### config.mk
export PLATFORM = asap7
export DESIGN_NAME = mem_port_arbiter
export DESIGN_NICKNAME = d
export VERILOG_FILES = /design/src/rtl/riscv_pkg.sv /design/src/rtl/mem_watchdog.sv /design/src/rtl/mem_port_arbiter.sv
export SDC_FILE = /design/constraint.sdc
export NUM_CORES = 1
export LEC_CHECK = 0
export ABC_AREA = 1
export BUFFER_PORTS_ARGS = -buffer_cell BUFx2_ASAP7_75t_R
export CAP_MARGIN = 20
export CORE_AREA = 1 1 12.8 13
export CORNER = BC
export CTS_CLUSTER_SIZE = 16
export DETAILED_ROUTE_END_ITERATION = 8
export DIE_AREA = 0 0 13.8 14
export PLACE_DENSITY = 0.82
export REMOVE_ABC_BUFFERS = 1
export SETUP_SLACK_MARGIN = 50.0
export SYNTH_ARGS = -nofsm -noshare
export SYNTH_HDL_FRONTEND = slang
export SYNTH_SLANG_ARGS = --single-unit
### constraint.sdc
# times in ps, capacitances in fF
create_clock -name clk -period 270 [get_ports clk]
set_input_delay 54 -clock clk [delete_from_list [all_inputs] [get_ports clk]]
set_output_delay 54 -clock clk [all_outputs]
set_load 5 [all_outputs]
### src/rtl/riscv_pkg.sv
// Shared types and constants for the memory-port arbiter and its watchdog.
package riscv_pkg;

  typedef enum logic [1:0] {
    IDLE  = 2'd0,
    FETCH = 2'd1,
    DATA  = 2'd2
  } arb_state_e;

  localparam int TIMEOUT_DEFAULT    = 256;
  localparam int FAIR_LIMIT_DEFAULT = 3;

  // Returned to the fetch stage when a fetch is aborted, so the pipeline
  // executes a harmless addi x0,x0,0 instead of garbage.
  localparam logic [31:0] NOP_INSTR = 32'h0000_0013;

  localparam logic [31:0] DATA_ABORT_VALUE = 32'h0000_0000;

  // Saturating increment used by the fairness counter.
  function automatic logic [1:0] sat_inc2(input logic [1:0] value, input logic [1:0] limit);
    return (value >= limit) ? limit : value + 2'd1;
  endfunction

endpackage

### src/rtl/mem_watchdog.sv
// Counts cycles spent waiting on the shared memory port and flags the cycle
// on which the access has to be abandoned.
module mem_watchdog
  import riscv_pkg::*;
#(
  parameter int TIMEOUT = TIMEOUT_DEFAULT
) (
  input  logic clk,
  input  logic reset,
  input  logic clear,
  input  logic busy,
  input  logic ack,
  output logic expired
);

  localparam int CW = (TIMEOUT > 1) ? $clog2(TIMEOUT) : 1;
  localparam logic [CW-1:0] LAST_WAIT = CW'(TIMEOUT - 1);

  logic [CW-1:0] wait_cnt_q;
  logic [CW-1:0] wait_cnt_d;

  // Restart on every grant, advance on each busy cycle that lacks an ack.
  always_comb begin
    wait_cnt_d = wait_cnt_q;
    if (clear) begin
      wait_cnt_d = '0;
    end else if (busy && !ack) begin
      wait_cnt_d = wait_cnt_q + 1'b1;
    end
  end

  // Wait counter register.
  always_ff @(posedge clk or posedge reset) begin
    if (reset) begin
      wait_cnt_q <= '0;
    end else begin
      wait_cnt_q <= wait_cnt_d;
    end
  end

  assign expired = busy && !ack && (wait_cnt_q == LAST_WAIT);

endmodule

### src/rtl/mem_port_arbiter.sv
// Arbitrates the instruction-fetch and data-memory requesters onto a single
// shared memory port, with data priority bounded by a fairness limit and a
// watchdog that aborts accesses the memory never acknowledges.
module mem_port_arbiter
  import riscv_pkg::*;
#(
  parameter int TIMEOUT    = TIMEOUT_DEFAULT,
  parameter int FAIR_LIMIT = FAIR_LIMIT_DEFAULT
) (
  input  logic        clk,
  input  logic        reset,
  input  logic        if_req,
  input  logic [31:0] if_addr,
  output logic        if_ready,
  output logic [31:0] if_rdata,
  input  logic        dm_req,
  input  logic        dm_we,
  input  logic [31:0] dm_addr,
  input  logic [31:0] dm_wdata,
  output logic        dm_ready,
  output logic [31:0] dm_rdata,
  output logic        mem_req,
  output logic        mem_we,
  output logic [31:0] mem_addr,
  output logic [31:0] mem_wdata,
  input  logic [31:0] mem_rdata,
  input  logic        mem_ack,
  output logic        stall_pipe,
  output logic        err_timeout
);

  localparam logic [1:0] FAIR_MAX = 2'(FAIR_LIMIT);

  arb_state_e  state_q, state_d;
  logic        mem_we_q, mem_we_d;
  logic [31:0] mem_addr_q, mem_addr_d;
  logic [31:0] mem_wdata_q, mem_wdata_d;
  logic [1:0]  fair_cnt_q, fair_cnt_d;
  logic        err_timeout_q, err_timeout_d;
  logic        grant;
  logic        expired;

  mem_watchdog #(
    .TIMEOUT(TIMEOUT)
  ) u_watchdog (
    .clk    (clk),
    .reset  (reset),
    .clear  (grant),
    .busy   (mem_req),
    .ack    (mem_ack),
    .expired(expired)
  );

  // Grant decision in IDLE, completion/abort handling while an access is open.
  always_comb begin
    state_d       = state_q;
    mem_we_d      = mem_we_q;
    mem_addr_d    = mem_addr_q;
    mem_wdata_d   = mem_wdata_q;
    fair_cnt_d    = fair_cnt_q;
    err_timeout_d = err_timeout_q;
    grant         = 1'b0;
    if_ready      = 1'b0;
    if_rdata      = 32'h0;
    dm_ready      = 1'b0;
    dm_rdata      = 32'h0;

    case (state_q)
      IDLE: begin
        if (dm_req && !((fair_cnt_q == FAIR_MAX) && if_req)) begin
          state_d     = DATA;
          grant       = 1'b1;
          mem_we_d    = dm_we;
          mem_addr_d  = dm_addr;
          mem_wdata_d = dm_wdata;
          fair_cnt_d  = if_req ? sat_inc2(fair_cnt_q, FAIR_MAX) : 2'd0;
        end else if (if_req) begin
          state_d     = FETCH;
          grant       = 1'b1;
          mem_we_d    = 1'b0;
          mem_addr_d  = if_addr;
          mem_wdata_d = 32'h0;
          fair_cnt_d  = 2'd0;
        end
      end

      FETCH: begin
        if (mem_ack) begin
          if_ready = 1'b1;
          if_rdata = mem_rdata;
          state_d  = IDLE;
        end else if (expired) begin
          if_ready      = 1'b1;
          if_rdata      = NOP_INSTR;
          err_timeout_d = 1'b1;
          state_d       = IDLE;
        end
      end

      DATA: begin
        if (mem_ack) begin
          dm_ready = 1'b1;
          dm_rdata = mem_rdata;
          state_d  = IDLE;
        end else if (expired) begin
          dm_ready      = 1'b1;
          dm_rdata      = DATA_ABORT_VALUE;
          err_timeout_d = 1'b1;
          state_d       = IDLE;
        end
      end

      default: begin
        state_d = IDLE;
      end
    endcase
  end

  // State, latched transaction fields, fairness counter and sticky error.
  always_ff @(posedge clk or posedge reset) begin
    if (reset) begin
      state_q       <= IDLE;
      mem_we_q      <= 1'b0;
      mem_addr_q    <= 32'h0;
      mem_wdata_q   <= 32'h0;
      fair_cnt_q    <= 2'd0;
      err_timeout_q <= 1'b0;
    end else begin
      state_q       <= state_d;
      mem_we_q      <= mem_we_d;
      mem_addr_q    <= mem_addr_d;
      mem_wdata_q   <= mem_wdata_d;
      fair_cnt_q    <= fair_cnt_d;
      err_timeout_q <= err_timeout_d;
    end
  end

  assign mem_req     = (state_q != IDLE);
  assign mem_we      = mem_we_q;
  assign mem_addr    = mem_addr_q;
  assign mem_wdata   = mem_wdata_q;
  assign err_timeout = err_timeout_q;
  assign stall_pipe  = (if_req & ~if_ready) | (dm_req & ~dm_ready);

endmodule

### asap7_excerpts/config.mk
# From asap7/config.mk (excerpt)
# The design's config.mk overrides what is set with ?=.
export DONT_USE_CELLS          = *x1p*_ASAP7* *xp*_ASAP7*
export DONT_USE_CELLS          += SDF* ICG*
export IO_PLACER_H             ?= M4
export IO_PLACER_V             ?= M5
export MIN_ROUTING_LAYER       ?= M2
export MIN_CLK_ROUTING_LAYER   ?= M4
export MAX_ROUTING_LAYER       ?= M7
### asap7_excerpts/tech.lef
# From asap7/lef/asap7_tech_1x_201209.lef (excerpt)
LAYER M2
  TYPE ROUTING ;
  DIRECTION HORIZONTAL ;
  WIDTH 0.018 ;
  PITCH 0.045 0.036 ;
END M2
LAYER M3
  TYPE ROUTING ;
  DIRECTION VERTICAL ;
  PITCH 0.036 ;
  WIDTH 0.018 ;
END M3
LAYER M4
  TYPE ROUTING ;
  DIRECTION HORIZONTAL ;
  PITCH 0.048 ;
  WIDTH 0.024 ;
END M4
LAYER M5
  TYPE ROUTING ;
  DIRECTION VERTICAL ;
  PITCH 0.048 ;
  WIDTH 0.024 ;
END M5
LAYER M6
  TYPE ROUTING ;
  DIRECTION HORIZONTAL ;
  PITCH 0.064 ;
  WIDTH 0.032 ;
END M6
LAYER M7
  TYPE ROUTING ;
  DIRECTION VERTICAL ;
  PITCH 0.064 ;
  WIDTH 0.032 ;
  TYPE ROUTING ;
  DIRECTION VERTICAL ;
END M7
# From asap7/lef/asap7sc7p5t_28_R_1x_220121a.lef (excerpt)
SITE asap7sc7p5t
  CLASS CORE ;
  SIZE 0.054 BY 0.270 ;
END asap7sc7p5t
### asap7_excerpts/setRC.tcl
# From asap7/setRC.tcl (excerpt)
# kohm/um and fF/um, for estimates until the routed wires are extracted.
set_layer_rc -layer M2 -resistance 4.62311E-02 -capacitance 1.84542E-01
set_layer_rc -layer M3 -resistance 3.63251E-02 -capacitance 1.53955E-01
set_layer_rc -layer M4 -resistance 2.03083E-02 -capacitance 1.89434E-01
set_layer_rc -layer M5 -resistance 1.93005E-02 -capacitance 1.71593E-01
set_layer_rc -layer M6 -resistance 1.18619E-02 -capacitance 1.76146E-01
set_layer_rc -layer M7 -resistance 1.25311E-02 -capacitance 1.47030E-01
set_wire_rc -signal -resistance 3.23151E-02 -capacitance 1.73323E-01
set_wire_rc -clock -resistance 5.13971E-02 -capacitance 1.44549E-01
### asap7_excerpts/cells.lib
/* An excerpt, not the whole library; the values are those that the flow read. Cells: for some kinds
   of gate, the type with the most total area after synthesis of run 1. Some cells of the worst
   setup path after layout of run 1 are included. Some of that path's arcs have their delay table,
   in full. Units and nominal conditions, the same in each file, are given once. Other cells,
   attributes and tables are omitted. */
/* asap7/lib/NLDM/asap7sc7p5t_AO_RVT_FF_nldm_211120.lib.gz */
library (asap7sc7p5t_AO_RVT_FF_nldm_211120) {
  delay_model : table_lookup;
  capacitive_load_unit (1,ff);
  leakage_power_unit : "1pW";
  time_unit : "1ps";
  voltage_unit : "1V";
  nom_temperature : 0;
  nom_voltage : 0.77;
  operating_conditions (PVT_0P77V_0C) {
    process : 1;
    temperature : 0;
    voltage : 0.77;
  }
  cell (AOI22x1_ASAP7_75t_R) {
    area : 0.1458;
    leakage_power () {
      value : 122.703;
    }
    pin (Y) {
      direction : output;
      function : "(!A1 * !B1) + (!A1 * !B2) + (!A2 * !B1) + (!A2 * !B2)";
      max_capacitance : 46.08;
    }
    pin (A1) {
      direction : input;
      capacitance : 1.19891;
    }
    pin (A2) {
      direction : input;
      capacitance : 1.33496;
    }
    pin (B1) {
      direction : input;
      capacitance : 1.10319;
    }
    pin (B2) {
      direction : input;
      capacitance : 1.24856;
    }
  }
}
/* asap7/lib/NLDM/asap7sc7p5t_INVBUF_RVT_FF_nldm_220122.lib.gz */
library (asap7sc7p5t_INVBUF_RVT_FF_nldm_211120) {
  lu_table_template (delay_template_7x7_x1) {
    variable_1 : input_net_transition;
    variable_2 : total_output_net_capacitance;
  }
  cell (BUFx3_ASAP7_75t_R) {
    area : 0.08748;
    pin (Y) {
      direction : output;
      function : "A";
      max_capacitance : 92.16;
      timing () {
        related_pin : "A";
        timing_sense : positive_unate;
        timing_type : combinational;
        cell_rise (delay_template_7x7_x1) {
          index_1 ("5, 10, 20, 40, 80, 160, 320");
          index_2 ("1.44, 2.88, 5.76, 11.52, 23.04, 46.08, 92.16");
          values ( \
            "11.5991, 13.2707, 16.1685, 21.4832, 31.7658, 52.1587, 92.8633", \
            "13.1278, 14.7776, 17.6644, 22.9715, 33.2555, 53.6453, 94.3518", \
            "15.8255, 17.495, 20.3944, 25.6585, 35.9459, 56.3511, 97.0527", \
            "19.397, 21.1285, 24.0605, 29.4169, 39.6587, 60.0748, 100.767", \
            "24.01, 25.8579, 28.8689, 34.2457, 44.549, 64.9698, 105.804", \
            "29.7434, 31.8028, 35.0564, 40.4207, 50.6544, 71.1613, 111.883", \
            "36.184, 38.5544, 42.1955, 48.0169, 58.3653, 78.6883, 119.356" \
          );
        }
      }
    }
    pin (A) {
      direction : input;
      capacitance : 0.693513;
    }
  }
  cell (INVx1_ASAP7_75t_R) {
    area : 0.04374;
    leakage_power () {
      value : 32.6162;
    }
    pin (Y) {
      direction : output;
      function : "!A";
      max_capacitance : 46.08;
    }
    pin (A) {
      direction : input;
      capacitance : 0.683716;
    }
  }
}
/* asap7/lib/NLDM/asap7sc7p5t_SIMPLE_RVT_FF_nldm_211120.lib.gz */
library (asap7sc7p5t_SIMPLE_RVT_FF_nldm_250407) {
  cell (AND3x1_ASAP7_75t_R) {
    area : 0.08748;
    cell_leakage_power : 64.4823;
    leakage_power () {
      value : 64.4823;
    }
    pin (Y) {
      direction : output;
      function : "(A * B * C)";
      max_capacitance : 46.08;
    }
    pin (A) {
      direction : input;
      capacitance : 0.653322;
    }
    pin (B) {
      direction : input;
      capacitance : 0.612447;
    }
    pin (C) {
      direction : input;
      capacitance : 0.645417;
    }
  }
  cell (NAND2x1_ASAP7_75t_R) {
    area : 0.08748;
    cell_leakage_power : 73.0228;
    leakage_power () {
      value : 73.0228;
    }
    pin (Y) {
      direction : output;
      function : "(!A) + (!B)";
      max_capacitance : 46.08;
    }
    pin (A) {
      direction : input;
      capacitance : 1.07898;
    }
    pin (B) {
      direction : input;
      capacitance : 1.08055;
    }
  }
}
/* asap7/lib/NLDM/asap7sc7p5t_SEQ_RVT_FF_nldm_220123.lib */
library (asap7sc7p5t_SEQ_RVT_FF_nldm_220123) {
  lu_table_template (delay_template_7x7) {
    variable_1 : input_net_transition;
    variable_2 : total_output_net_capacitance;
  }
  cell (DFFASRHQNx1_ASAP7_75t_R) {
    area : 0.37908;
    leakage_power () {
      value : 190.671;
    }
    pin (QN) {
      direction : output;
      function : "IQN";
      max_capacitance : 46.08;
      timing () {
        related_pin : "CLK";
        timing_sense : non_unate;
        timing_type : rising_edge;
        cell_rise (delay_template_7x7) {
          index_1 ("5, 10, 20, 40, 80, 160, 320");
          index_2 ("0.72, 1.44, 2.88, 5.76, 11.52, 23.04, 46.08");
          values ( \
            "36.9439, 40.4758, 46.3054, 55.9834, 72.4464, 103.23, 163.707", \
            "38.459, 42.001, 47.8334, 57.5094, 74.0094, 104.727, 165.441", \
            "41.1668, 44.7092, 50.5411, 60.2201, 76.7139, 107.432, 168.159", \
            "45.1073, 48.6359, 54.4694, 64.1477, 80.6348, 111.372, 172.001", \
            "50.24, 53.786, 59.6159, 69.2883, 85.7843, 116.456, 177.253", \
            "56.9003, 60.432, 66.263, 75.9417, 92.3965, 123.158, 183.723", \
            "64.9872, 68.507, 74.3301, 83.9773, 100.474, 131.281, 191.669" \
          );
        }
      }
    }
    pin (CLK) {
      direction : input;
      capacitance : 0.503152;
    }
    pin (D) {
      direction : input;
      capacitance : 0.623429;
    }
    pin (RESETN) {
      direction : input;
      capacitance : 0.802909;
    }
    pin (SETN) {
      direction : input;
      capacitance : 1.16446;
    }
    ff (IQN,IQNN) {
      clear : "!SETN";
      clocked_on : "CLK";
      next_state : "!D";
      preset : "!RESETN";
    }
  }
}
The excerpt's cells in the synthesized netlist of run 1
{"cell_type": "DFFASRHQNx1", "count": 78, "area_um2": 29.568}
{"cell_type": "NAND2x1", "count": 80, "area_um2": 6.998}
{"cell_type": "AND3x1", "count": 60, "area_um2": 5.249}
{"cell_type": "AOI22x1", "count": 32, "area_um2": 4.666}
{"cell_type": "INVx1", "count": 83, "area_um2": 3.630}
{"cell_type": "BUFx3", "count": 4, "area_um2": 0.350}
{"cell_type": "types not in the excerpt (21)", "count": 117, "area_um2": 13.282}
{"cell_type": "total", "count": 454, "area_um2": 63.744}

Slew, load and delay along the final worst setup path of run 1
Loads are pin plus wire capacitance. Wire resistance can move a delay away from a plain table lookup.
{"block": "layout_path_start", "kind": "reg-to-output", "launch_clk_at_ps": 47.7}
{"cell_type": "DFFASRHQNx1", "pins": "CLK->QN", "edges": "rise->rise", "wire_delay_in_ps": 0.0, "input_slew_ps": 19.9, "fanout": 3, "load_fF": 2.61, "cell_delay_ps": 49.3, "out_arrival_ps": 97.0}
{"cell_type": "BUFx3", "pins": "A->Y", "edges": "rise->rise", "wire_delay_in_ps": 0.2, "input_slew_ps": 26.1, "fanout": 2, "load_fF": 2.02, "cell_delay_ps": 17.5, "out_arrival_ps": 114.8}
{"cell_type": "AOI211x1", "pins": "A1->Y", "edges": "rise->fall", "wire_delay_in_ps": 0.2, "input_slew_ps": 8.0, "fanout": 3, "load_fF": 3.36, "cell_delay_ps": 22.5, "out_arrival_ps": 137.4}
{"cell_type": "AOI21x1", "pins": "A1->Y", "edges": "fall->rise", "wire_delay_in_ps": 0.3, "input_slew_ps": 41.8, "fanout": 5, "load_fF": 5.43, "cell_delay_ps": 27.2, "out_arrival_ps": 164.9}
{"cell_type": "OAI21x1", "pins": "A2->Y", "edges": "rise->fall", "wire_delay_in_ps": 0.4, "input_slew_ps": 39.9, "fanout": 1, "load_fF": 1.23, "cell_delay_ps": 11.7, "out_arrival_ps": 177.1}
{"cell_type": "NAND2x1", "pins": "B->Y", "edges": "fall->rise", "wire_delay_in_ps": 0.2, "input_slew_ps": 14.5, "fanout": 1, "load_fF": 1.05, "cell_delay_ps": 9.9, "out_arrival_ps": 187.1}
{"cell_type": "BUFx3", "pins": "A->Y", "edges": "rise->rise", "wire_delay_in_ps": 0.1, "input_slew_ps": 12.5, "fanout": 1, "load_fF": 5.58, "cell_delay_ps": 17.8, "out_arrival_ps": 205.0}
{"block": "layout_path_end", "t_arrival_ps": 205.8, "required_time_ps": 216.0, "slack_ps": 10.2}

==> reports/results.tsv, run 1 <==
stage	metric	value	unit
cts	CTS tree	built	
cts	Post-CTS Hold Buffers	0	
power_and_ir_drop	power per cell area	30200	mW/mm^2
timing	Fin. Hold Viols	0	
floorplanning	chip height	14	um
cts	clock latency on the worst-skew pair	48	ps
detailed_routing	DRC Markers	0	
timing	Max Transition Viols Final	0	
grt	first-pass GRT wire length	2810	um
logic_synthesis	Syn Inst Count	454	
place	final RePlAce weighted congestion	0.654	
grt	Global Route Usage Sum	11.4	%
power_and_ir_drop	Lkg Pwr	49.6	nW
critical_path	critical path's top delay family	compound AO/OA/AOI/OAI gates	
critical_path	Critical Path RT	216	ps
logic_synthesis	Seq/Total Area, Yosys	46.4	%
critical_path	startpoint types	flop	
timing	setup TNS	0	ps
detailed_routing	Detailed Route Iter0 Violations	201	
final_layout	Layout Nets	950	
timing	RSZ-0062 raised after global routing	true	
floorplanning	Ports	268	
power_and_ir_drop	internal power	1.52	mW
detailed_routing	top layer reached by signal wires	M6	
power_and_ir_drop	combinational fraction of design power	61.9	%
logic_synthesis	#FFs+latches synth	78	
floorplanning	Die Wd	13.8	um
grt	pin count of the biggest net entering global routing	64	
power_and_ir_drop	share of power burned in registers	26.7	%
timing	Setup violations, final	0	
timing	Fin Hold WS	14.4	ps
cts	clock-pin transition on the worst setup and hold timing paths	20	ps
cts	cts bufs inserted	9	
final_layout	layout cell share with drive strength beyond 1	43.6	%
power_and_ir_drop	Clock Power Share	11.4	%
final_layout	non-filler cells, final	909	
critical_path	CP Capture Type	output pin	
power_and_ir_drop	NetSw	1.33	mW
detailed_routing	M2 wire length	572	um
detailed_routing	post-route antenna net violation count	0	
place	hpwl dp	1370	um
timing	Worst slew margin	61.0	%
detailed_routing	WL M4	347	um
timing	period utilization	96.2	%
place	Cells after DPL	868	
critical_path	crit path cell chain	BUFx3 -> AOI211x1 -> AOI21x1 -> OAI21x1 -> NAND2x1 -> BUFx3	
final_layout	Fillers	670	
status	outcome	completed	
floorplanning	Initial Util	45.6	%
logic_synthesis	cell area after synthesis	63.7	um^2
cts	Root Buffer	BUFx4	
hold_path	Hold Crit Class	in -> async	
power_and_ir_drop	total power	2.85	mW
critical_path	Crit-path slowest cell	DFFASRHQNx1	
critical_path	critical path peak fanout	5	
place	Port Buf Inserts	267	
critical_path	max incr delay on CP	49	ps
final_layout	commonest non-fill, non-tap cell in the layout	BUFx2	
grt	vias in the first global route	5479	
grt	Congestion Overflow GR	0	
floorplanning	Core ar.	140	um^2
floorplanning	die area	193	um^2
final_layout	Layout area overhead	48.3	%
timing	Clock Skew	3.20	ps
cts	CTS Sinks	78	
job	max-cap violations	0	
detailed_routing	total wire length	1860	um
power_and_ir_drop	Peak VDD IR	6.34	mV
detailed_routing	routed wl M3	853	um
detailed_routing	Detailed Routing Iterations Pass 1	4	
logic_synthesis	Avg Cell Area, Syn	0.140	um^2
timing	FMAX	3850	MHz
cts	clock tree buffer depth	2	
final_layout	most frequent cells in the layout	BUFx2, BUFx3, INVx1	
final_layout	number of diodes	0	
floorplanning	std cell rows	44	
logic_synthesis	post-synth cell types	27	
critical_path	Setup CP Type	reg -> out	
detailed_routing	via count	5799	
critical_path	Critical Path AT	206	ps
timing	Slew @ Worst Pin	125	ps
critical_path	most used cell along the critical path	BUFx3	
timing	Final min period	260	ps
power_and_ir_drop	net switching fraction of the power	46.5	%
detailed_routing	drt wl/cell	2.04	um
cts	H-tree Lvls	3	
logic_synthesis	Synth Warn #	1	
detailed_routing	vias per inst	6.38	
critical_path	Worst Path Buf+Inv	2	
[what timing repair did]
action,4_1_cts,5_1_grt
setup buffers,16,3
setup endpoints to repair,67,129
hold endpoints to repair,0,0
gates cloned,6,0
resized for setup,107,13
pin swaps,13,9
[state kept, by name, indices dropped and copies added, names as in the netlist]
name,flops
mem_addr,32
fair_cnt_q,2
mem_we,1
mem_wdata,32
u_watchdog.wait_cnt_q,8
state_q,2
err_timeout,1
[per-layer routing]
metal  track usage (%)  up-vias
M1                   -     2122
M2                23.1     2982
M3                22.0      575
M4                7.68      118
M5                3.23        2
M6                   0        0
M7                   0        -
[stage by stage]
step	worst slack, ps	util (%)	cell area, um^2
2_1_floorplan	-76.4	-	64.1
3_3_place_gp	29.9	62.6	87.6
3_5_place_dp	27.1	62.6	87.6
4_1_cts	10.6	67.1	93.9
5_1_grt	1.72	67.6	94.5
6_report	10.2	67.6	94.5
[worst reg2reg max path, stage delays in order, from the launching register on]
cell and delay (ps):
DFFASRHQNx1 52, BUFx3 21, BUFx4f 15, NAND2x2 14, NOR2x2 17, INVx5 18
NOR2x2 15, BUFx4f 24, AOI22x1 29, NAND2x1 9
[kinds of logic after synthesis]
kind of cell | synth area share [%]
flops | 46.4
compound gates | 20.0
other cells | 0.0686
simple gates | 23.0
buf+inv | 10.5
[synth_stat cells]
cell,n,area share (%)
INVx1,83,5.7
NAND2x1,80,11
DFFASRHQNx1,78,46
AND3x1,60,8.2
AOI22x1,32,7.3
AO22x1,20,4.1
BUFx2,20,2.3
NOR2x1,15,2.1
AO22x2,13,3.0
AOI21x1,11,2.0
AO21x1,9,1.2
AND2x2,5,0.69
BUFx3,4,0.55
BUFx6f,3,0.69
OA21x2,3,0.48
OAI21x1,3,0.55
AO31x2,2,0.73
BUFx12f,2,0.82
BUFx4f,2,0.37
NOR2x2,2,0.46
AND2x4,1,0.23
AOI211x1,1,0.27
AOI221x1,1,0.32
INVx2,1,0.091
NAND2x2,1,0.23
OR4x1,1,0.16
TIEHIx1,1,0.069
[power by group through the flow]
stage / clock network [mW] / logic (mW) / registers [mW]
2_1_floorplan: 0 / 1.15 / 0.777
3_3_place_gp: 0 / 1.57 / 0.781
3_5_place_dp: 0 / 1.59 / 0.785
4_1_cts: 0.329 / 1.74 / 0.762
5_1_grt: 0.341 / 1.83 / 0.771
6_report: 0.325 / 1.76 / 0.762
[cell type report]
cell class	count	area, um^2	share of cell area (%)
timing repair buffer	305	25.2	26.6
sequential	78	29.6	31.3
tie	78	3.41	3.61
clock inverter	4	0.627	0.663
inverter	84	3.81	4.03
multi-input combinational	260	27.8	29.4
clock buffer	12	1.56	1.65
tap	88	2.57	2.71
[path summary, 6_finish.rpt]
kind / endpoint / cells past startpoint / slack [ps] / startpoint
max: stall_pipe / 6 / 10 / state_q[0]
min: mem_wdata[5] / 2 / 14 / reset
max reg2reg: mem_addr[25] / 9 / 51 / state_q[1]
min reg2reg: err_timeout / 1 / 38 / err_timeout
max in group asynchronous: u_watchdog.wait_cnt_q[2] / 3 / 179 / reset
min in group clk: mem_addr[1] / 3 / 15 / if_addr[1]
No activity file was read; power rests on OpenSTA's default activity.
==> run 2: changes to the inputs <==
--- a/config.mk
+++ b/config.mk
@@ -17,4 +17,5 @@
 export REMOVE_ABC_BUFFERS = 1
 export SETUP_SLACK_MARGIN = 50.0
+export SLEW_MARGIN = 10
 export SYNTH_ARGS = -nofsm -noshare
 export SYNTH_HDL_FRONTEND = slang
==> constraint.sdc (replaced) <==
# times in ps, capacitances in fF
create_clock -name clk -period 270 [get_ports clk]
set_input_delay 27 -clock clk [delete_from_list [all_inputs] [get_ports clk]]
set_output_delay 27 -clock clk [all_outputs]
set_load 5 [all_outputs]
==> reports/results.tsv, run 2 (synthesis results as in run 1) <==
stage	metric	value	unit	change
status	outcome	completed		
final_layout	number of diodes	0		unchanged
critical_path	startpoint types	flop		
power_and_ir_drop	Lkg Pwr	53.8	nW	+8.4%
final_layout	Layout Nets	1065		+12%
grt	pin count of the biggest net entering global routing	68		+6.3%
power_and_ir_drop	NetSw	1.34	mW	+0.77%
power_and_ir_drop	share of power burned in registers	26.9	%	+0.2 points
timing	Slew @ Worst Pin	118	ps	-7.00 ps
floorplanning	Core ar.	140	um^2	unchanged
detailed_routing	Detailed Routing Iterations Pass 1	4		unchanged
timing	Max Transition Viols Final	0		unchanged
detailed_routing	drt wl/cell	2.04	um	-0.13%
floorplanning	Die Wd	13.8	um	unchanged
place	DP Worst Slack	50.7	ps	+23.6 ps
timing	post-route setup slack	39.2	ps	+29.0 ps
floorplanning	std cell rows	44		unchanged
floorplanning	die area	193	um^2	unchanged
detailed_routing	vias per inst	6.45		+1.2%
detailed_routing	post-route antenna net violation count	0		unchanged
power_and_ir_drop	combinational fraction of design power	63.4	%	+1.5 points
timing	Final min period	231	ps	-29.0 ps
final_layout	non-filler cells, final	1022		+12%
detailed_routing	total wire length	2080	um	+12%
place	Port Buf Inserts	267		unchanged
timing	RSZ-0062 raised after global routing	true		
critical_path	Reg2Reg Depth	7		-2
cts	clock tree buffer depth	2		unchanged
place	final RePlAce weighted congestion	0.659		+0.76%
cts	Root Buffer	BUFx4		
cts	cts bufs inserted	9		unchanged
cts	CTS tree	built		
cts	CTS Sinks	78		unchanged
critical_path	crit path cell chain	NOR2x2 -> NAND2x2 -> NOR2x2 -> AOI21x1 -> OAI21x1 -> NAND2x1 -> BUFx3		
hold_path	Hold Path Cell Cnt	4		
detailed_routing	Detailed Route Iter0 Violations	166		-17%
critical_path	Setup CP Type	reg -> out		
floorplanning	Ports	268		unchanged
final_layout	most frequent cells in the layout	BUFx2, BUFx3, INVx1, DFFASRHQNx1, TIEHIx1		
detailed_routing	via count	6595		+14%
timing	Setup violations, final	0		unchanged
critical_path	Crit-path slowest cell	DFFASRHQNx1		
timing	setup TNS	0	ps	unchanged
timing	Fin. Hold Viols	0		unchanged
job	max-cap violations	0		unchanged
final_layout	layout cell share with drive strength beyond 1	50.4	%	+6.8 points
cts	clock-pin transition on the worst setup and hold timing paths	19	ps	about the same
power_and_ir_drop	internal power	1.52	mW	-0.56%
power_and_ir_drop	net switching fraction of the power	46.9	%	+0.33 points
hold_path	Hold Crit Class	in -> reg		
floorplanning	chip height	14	um	unchanged
critical_path	Critical Path RT	243	ps	+27 ps
timing	Clock Skew	3.10	ps	-0.103 ps
grt	Global Route Usage Sum	12.3	%	+0.98 points
floorplanning	Initial Util	45.6	%	unchanged
critical_path	CP Capture Type	output pin		
power_and_ir_drop	power per cell area	28000	mW/mm^2	-7.0%
cts	clock latency on the worst-skew pair	47	ps	about the same
cts	H-tree Lvls	3		unchanged
power_and_ir_drop	Peak VDD IR	6.82	mV	+7.4%
critical_path	critical path peak fanout	5		unchanged
detailed_routing	DRC Markers	0		unchanged
timing	Worst slew margin	63.2	%	+2.2 points
critical_path	Critical Path AT	204	ps	-2 ps
grt	Congestion Overflow GR	0		unchanged
grt	first-pass GRT wire length	3050	um	+8.5%
final_layout	commonest non-fill, non-tap cell in the layout	BUFx2		
timing	FMAX	4330	MHz	+13%
place	hpwl dp	1370	um	+0.27%
grt	vias in the first global route	6077		+11%
final_layout	Layout area overhead	59.5	%	
timing	period utilization	85.5	%	-11 points
power_and_ir_drop	Clock Power Share	9.7	%	-1.7 points
power_and_ir_drop	total power	2.85	mW	about the same
critical_path	max incr delay on CP	50	ps	about the same
place	Cells after DPL	863		-0.58%
critical_path	most used cell along the critical path	NOR2x2		
-- run 2: cell types whose count changed in the layout (fill, tap and decap cells not counted), moves of 2 or more --
cell | before | now
BUFx2 | 202 | 310
BUFx3 | 81 | 98
BUFx4f | 3 | 0
BUFx6f | 17 | 11
INVx2 | 1 | 3
INVx3 | 2 | 4
INVx5 | 4 | 0
NOR2x1 | 11 | 13
NOR2x2 | 6 | 4
-- run 2: critical path, delay by kind of cell, from the launching register on --
family | cells | cell delay, ps
buf+inv | 1 | 17
simple gates | 4 | 55
flops | 1 | 50
compound gates | 2 | 32
-- run 2: power by group through the flow --
stage               clock network (mW)  registers [mW]  logic, mW
global route                     0.289           0.775       1.86
detailed placement                   0           0.783       1.57
finish                           0.276           0.767       1.81
floorplan                            0           0.777       1.15
global placement                     0           0.780       1.55
CTS                              0.277           0.763       1.69
-- run 2: layer usage --
metal | routed length (um) | vias up | track usage, %
M1 | - | 2350 | -
M4 | 374 | 117 | 7.73
M5 | 91 | 0 | 3.45
M2 | 622 | 3432 | 24.5
M6 | 0 | 0 | 0
M7 | 0 | - | 0
M3 | 996 | 696 | 24.9
-- run 2: worst paths after layout --
path / endpoint / start / slack, ps
max in group asynchronous: mem_addr[15] / reset / 177
min: mem_addr[30] / if_addr[30] / 1
min in group asynchronous: mem_wdata[8] / reset / 13
min reg2reg: err_timeout / err_timeout / 38
max reg2reg: u_watchdog.wait_cnt_q[2] / state_q[1] / 45
max: stall_pipe / u_watchdog.wait_cnt_q[0] / 39
-- run 2: what timing repair did --
| item | CTS | global route |
|---|---|---|
| endpoints found under the hold margin | 76 | 8 |
| setup endpoints to repair | 74 | 130 |
| pin swaps | 12 | 21 |
| hold buffers | 98 | 8 |
| cloned | 3 | 3 |
| resized for setup | 26 | 75 |
| setup buffers | 15 | 18 |
-- run 2: cell type report --
class,instances,area [um^2]
fill,597,38.2
multi-input combinational,260,27.8
tie,78,3.41
clock inverter,3,0.233
sequential,78,29.6
inverter,84,3.78
tap,88,2.57
timing repair buffer,420,33.0
clock buffer,11,1.33
-- run 2: through the flow --
| stage | instance area, um^2 | util (%) | hold slack (ps) |
|---|---|---|---|
| floorplan | 64.1 | - | 26.5 |
| global placement | 87.1 | 62.3 | 37.2 |
| finish | 102 | 72.7 | 1.43 |
| detailed placement | 87.1 | 62.3 | 37.7 |
| CTS | 98.0 | 70.1 | 0.198 |
| global route | 102 | 72.7 | 0.0907 |
==> run 3: changes to the inputs <==
Settings changed: CORE_AREA 1 1 12.8 13 to 1 1 13.5 13.7, DIE_AREA 0 0 13.8 14 to 0 0 14.5 14.7, SYNTH_HIERARCHICAL from default to 1, SYNTH_MINIMUM_KEEP_SIZE from default to 0.
==> reports/results.tsv, run 3 <==
stage	metric	value	unit	change
floorplanning	die area	213	um^2	+10%
logic_synthesis	post-synth cell types	27		unchanged
timing	post-route setup slack	15.7	ps	-23.4 ps
floorplanning	Initial Util	48.3	%	+2.7 points
critical_path	startpoint types	flop		
critical_path	Critical Path AT	227	ps	+23 ps
place	Port Buf Inserts	267		unchanged
logic_synthesis	Syn Inst Count	555		+22%
logic_synthesis	Main synth FF type	DFFASRHQNx1		
status	outcome	completed		
final_layout	Layout Nets	1151		+8.1%
critical_path	critical path's top delay family	simple AND/OR/NAND/NOR gates		
critical_path	reg-to-reg startpoint	state_q[0]		
place	hpwl dp	1420	um	+3.6%
final_layout	number of diodes	0		unchanged
grt	pin count of the biggest net entering global routing	54		-21%
detailed_routing	via count	7066		+7.1%
grt	Congestion Overflow GR	0		unchanged
cts	cts bufs inserted	9		unchanged
cts	clock tree buffer depth	2		unchanged
timing	FMAX	3930	MHz	-9.2%
timing	setup TNS	0	ps	unchanged
critical_path	Setup CP Type	reg -> out		
logic_synthesis	Avg Cell Area, Syn	0.135	um^2	-4.0%
cts	CTS tree	built		
timing	RSZ-0062 raised after global routing	true		
logic_synthesis	ys async rst share	100	%	unchanged
logic_synthesis	top cell type's share of synthesized area	39.5	%	-6.9 points
critical_path	critical path peak fanout	3		-2
final_layout	Fillers	658		+10%
critical_path	max incr delay on CP	51	ps	about the same
grt	Global Route Usage Sum	12.1	%	-0.24 points
detailed_routing	drt wl/cell	2.14	um	+4.9%
cts	H-tree Lvls	3		unchanged
final_layout	commonest non-fill, non-tap cell in the layout	BUFx2		
critical_path	CP Capture Type	output pin		
place	final RePlAce weighted congestion	0.572		-13%
detailed_routing	total wire length	2380	um	+14%
logic_synthesis	Area contributors post-synth	DFFASRHQNx1, OAI21x1, NAND2x1		
detailed_routing	vias per inst	6.35		-1.5%
logic_synthesis	Seq/Total Area, Yosys	39.5	%	-6.9 points
critical_path	crit path cell chain	NAND2x2 -> NAND2x2 -> NOR2x2 -> NAND2x2 -> NOR2x2 -> NOR2x2 -> INVx2 -> AND2x4 -> OAI22x1 -> BUFx3		
detailed_routing	DRC Markers	0		unchanged
final_layout	Layout area overhead	59.8	%	
cts	clock-pin transition on the worst setup and hold timing paths	18	ps	about the same
floorplanning	chip height	14.7	um	+5.0%
floorplanning	Core ar.	155	um^2	+11%
timing	Clock Skew	2.93	ps	-0.169 ps
grt	vias in the first global route	6634		+9.2%
detailed_routing	Detailed Route Iter0 Violations	137		-17%
floorplanning	Die Wd	14.5	um	+5.1%
timing	Max Transition Viols Final	0		unchanged
critical_path	Critical Path RT	243	ps	about the same
power_and_ir_drop	power per cell area	27400	mW/mm^2	-2.4%
floorplanning	std cell rows	46		+4.5%
timing	Worst slew margin	56.4	%	-6.8 points
timing	Slew @ Worst Pin	140	ps	+21.9 ps
critical_path	Critical Path Start	state_q[0]		
floorplanning	Ports	268		unchanged
final_layout	layout cell share with drive strength beyond 1	51.8	%	+1.3 points
timing	Setup violations, final	0		unchanged
logic_synthesis	cell area after synthesis	74.8	um^2	+17%
cts	Root Buffer	BUFx4		
grt	first-pass GRT wire length	3310	um	+8.4%
critical_path	Crit-path slowest cell	DFFASRHQNx1		
cts	clock latency on the worst-skew pair	47	ps	about the same
timing	Final min period	254	ps	+23.4 ps
logic_synthesis	#FFs+latches synth	78		unchanged
timing	period utilization	94.2	%	+8.7 points
logic_synthesis	count leader, synth	INVx1		
power_and_ir_drop	Peak VDD IR	11.3	mV	+66%
job	max-cap violations	0		unchanged
logic_synthesis	Synth Warn #	33		+32
place	DP Worst Slack	35.5	ps	-15.2 ps
hold_path	Hold Crit Class	in -> async		
detailed_routing	post-route antenna net violation count	0		unchanged
logic_synthesis	Post-synth top cells	INVx1, DFFASRHQNx1, NAND2x1, OAI21x1, NOR2x1		
timing	Fin Hold WS	2.89	ps	+1.46 ps
logic_synthesis	top cell type by total area after synthesis	DFFASRHQNx1		
detailed_routing	Detailed Routing Iterations Pass 1	4		unchanged
final_layout	most frequent cells in the layout	BUFx2, INVx1, DFFASRHQNx1, TIEHIx1, NAND2x1		
critical_path	Worst Path Buf+Inv	2		+1
power_and_ir_drop	Lkg Pwr	64.4	nW	+20%
timing	Fin. Hold Viols	0		unchanged
cts	CTS Sinks	78		unchanged
[run 3: cell types whose count changed after synthesis, sizes merged, moves of 4 or more]
| cell | change |
|---|---|
| AND2 | -4 |
| AOI22 | -32 |
| BUF | +6 |
| AO21 | -8 |
| AO22 | -32 |
| OAI22 | +34 |
| AND3 | -55 |
| NOR2 | +59 |
| OAI21 | +70 |
| INV | +35 |
| AOI211 | +31 |
| AOI21 | -6 |
[run 3: repair_timing]
| action | 4_1_cts | 5_1_grt |
|---|---|---|
| pin swaps | 9 | 6 |
| setup buffers | 20 | 6 |
| hold buffers | 98 | 0 |
| gates resized for setup | 165 | 128 |
| hold endpoints to repair | 73 | 0 |
| endpoints found under the setup margin | 64 | 96 |
| cloned | 7 | 0 |
[run 3: final cells by class]
cell class	count	area, um^2	share of cell area, %
inverters	119	5.48	4.59
clock inverters	3	0.248	0.207
repair buffers	412	36.8	30.8
clock buffers	11	1.22	1.02
tie cells	78	3.41	2.85
flip-flops and latches	78	29.6	24.7
well taps	92	2.68	2.24
multi-input cells	319	40.1	33.6
[run 3: final timing paths]
kind	to	slack, ps	cells after the start
min	u_watchdog/wait_cnt_q[2]	3	3
max reg2reg	mem_addr[26]	41	7
max in group asynchronous	mem_addr[20]	225	4
min reg2reg	err_timeout	37	1
max	stall_pipe	16	10
min in group clk	mem_wdata[20]	4	4
[run 3: worst register-to-register path: cells and delay by family (launching register included)]
| family | cells | stage delay (ps) |
|---|---|---|
| buffers and inverters | 3 | 61 |
| AND/OR/NAND/NOR | 2 | 32 |
| AO/OA/AOI/OAI | 2 | 74 |
| flip-flops | 1 | 51 |
[run 3: cell families after synthesis]
kind of cell              after synthesis  synth area share (%)
other                                   2                 0.117
and+or+nand+nor                       169                  21.4
xor gates and xnor gates                1                 0.214
AOI/OAI and AO/OA                     149                  27.0
buffers and inverters                 156                  11.8
DFF                                    78                  39.5
[run 3: power breakdown]
part / switching, mW / internal (mW) / leakage, nW
Combinational: 1.35 / 0.870 / 54.6
Sequential: 0.113 / 0.671 / 8.69
Clock: 0.154 / 0.116 / 1.14
Total: 1.62 / 1.66 / 64.4
[run 3: stage by stage]
| stage | cell area [um^2] | instances | total power [mW] | util (%) |
|---|---|---|---|---|
| 3_3_place_gp | 98.3 | 967 | 2.53 | 63.5 |
| 3_5_place_dp | 98.3 | 967 | 2.55 | 63.5 |
| 4_1_cts | 114 | 1106 | 3.12 | 73.7 |
| 5_1_grt | 120 | 1112 | 3.36 | 77.2 |
| 2_1_floorplan | 74.7 | 594 | 2.23 | - |
| 6_report | 120 | 1112 | 3.27 | 77.2 |
[run 3: routing by layer]
metal  part of all wire, %  GRT usage [%]  routed length, um
M2                      31           25.6                734
M4                      13           4.82                301
M5                     7.9           5.31                187
M7                       0              0                  0
M3                      49           23.7               1160
M6                       0              0                  0
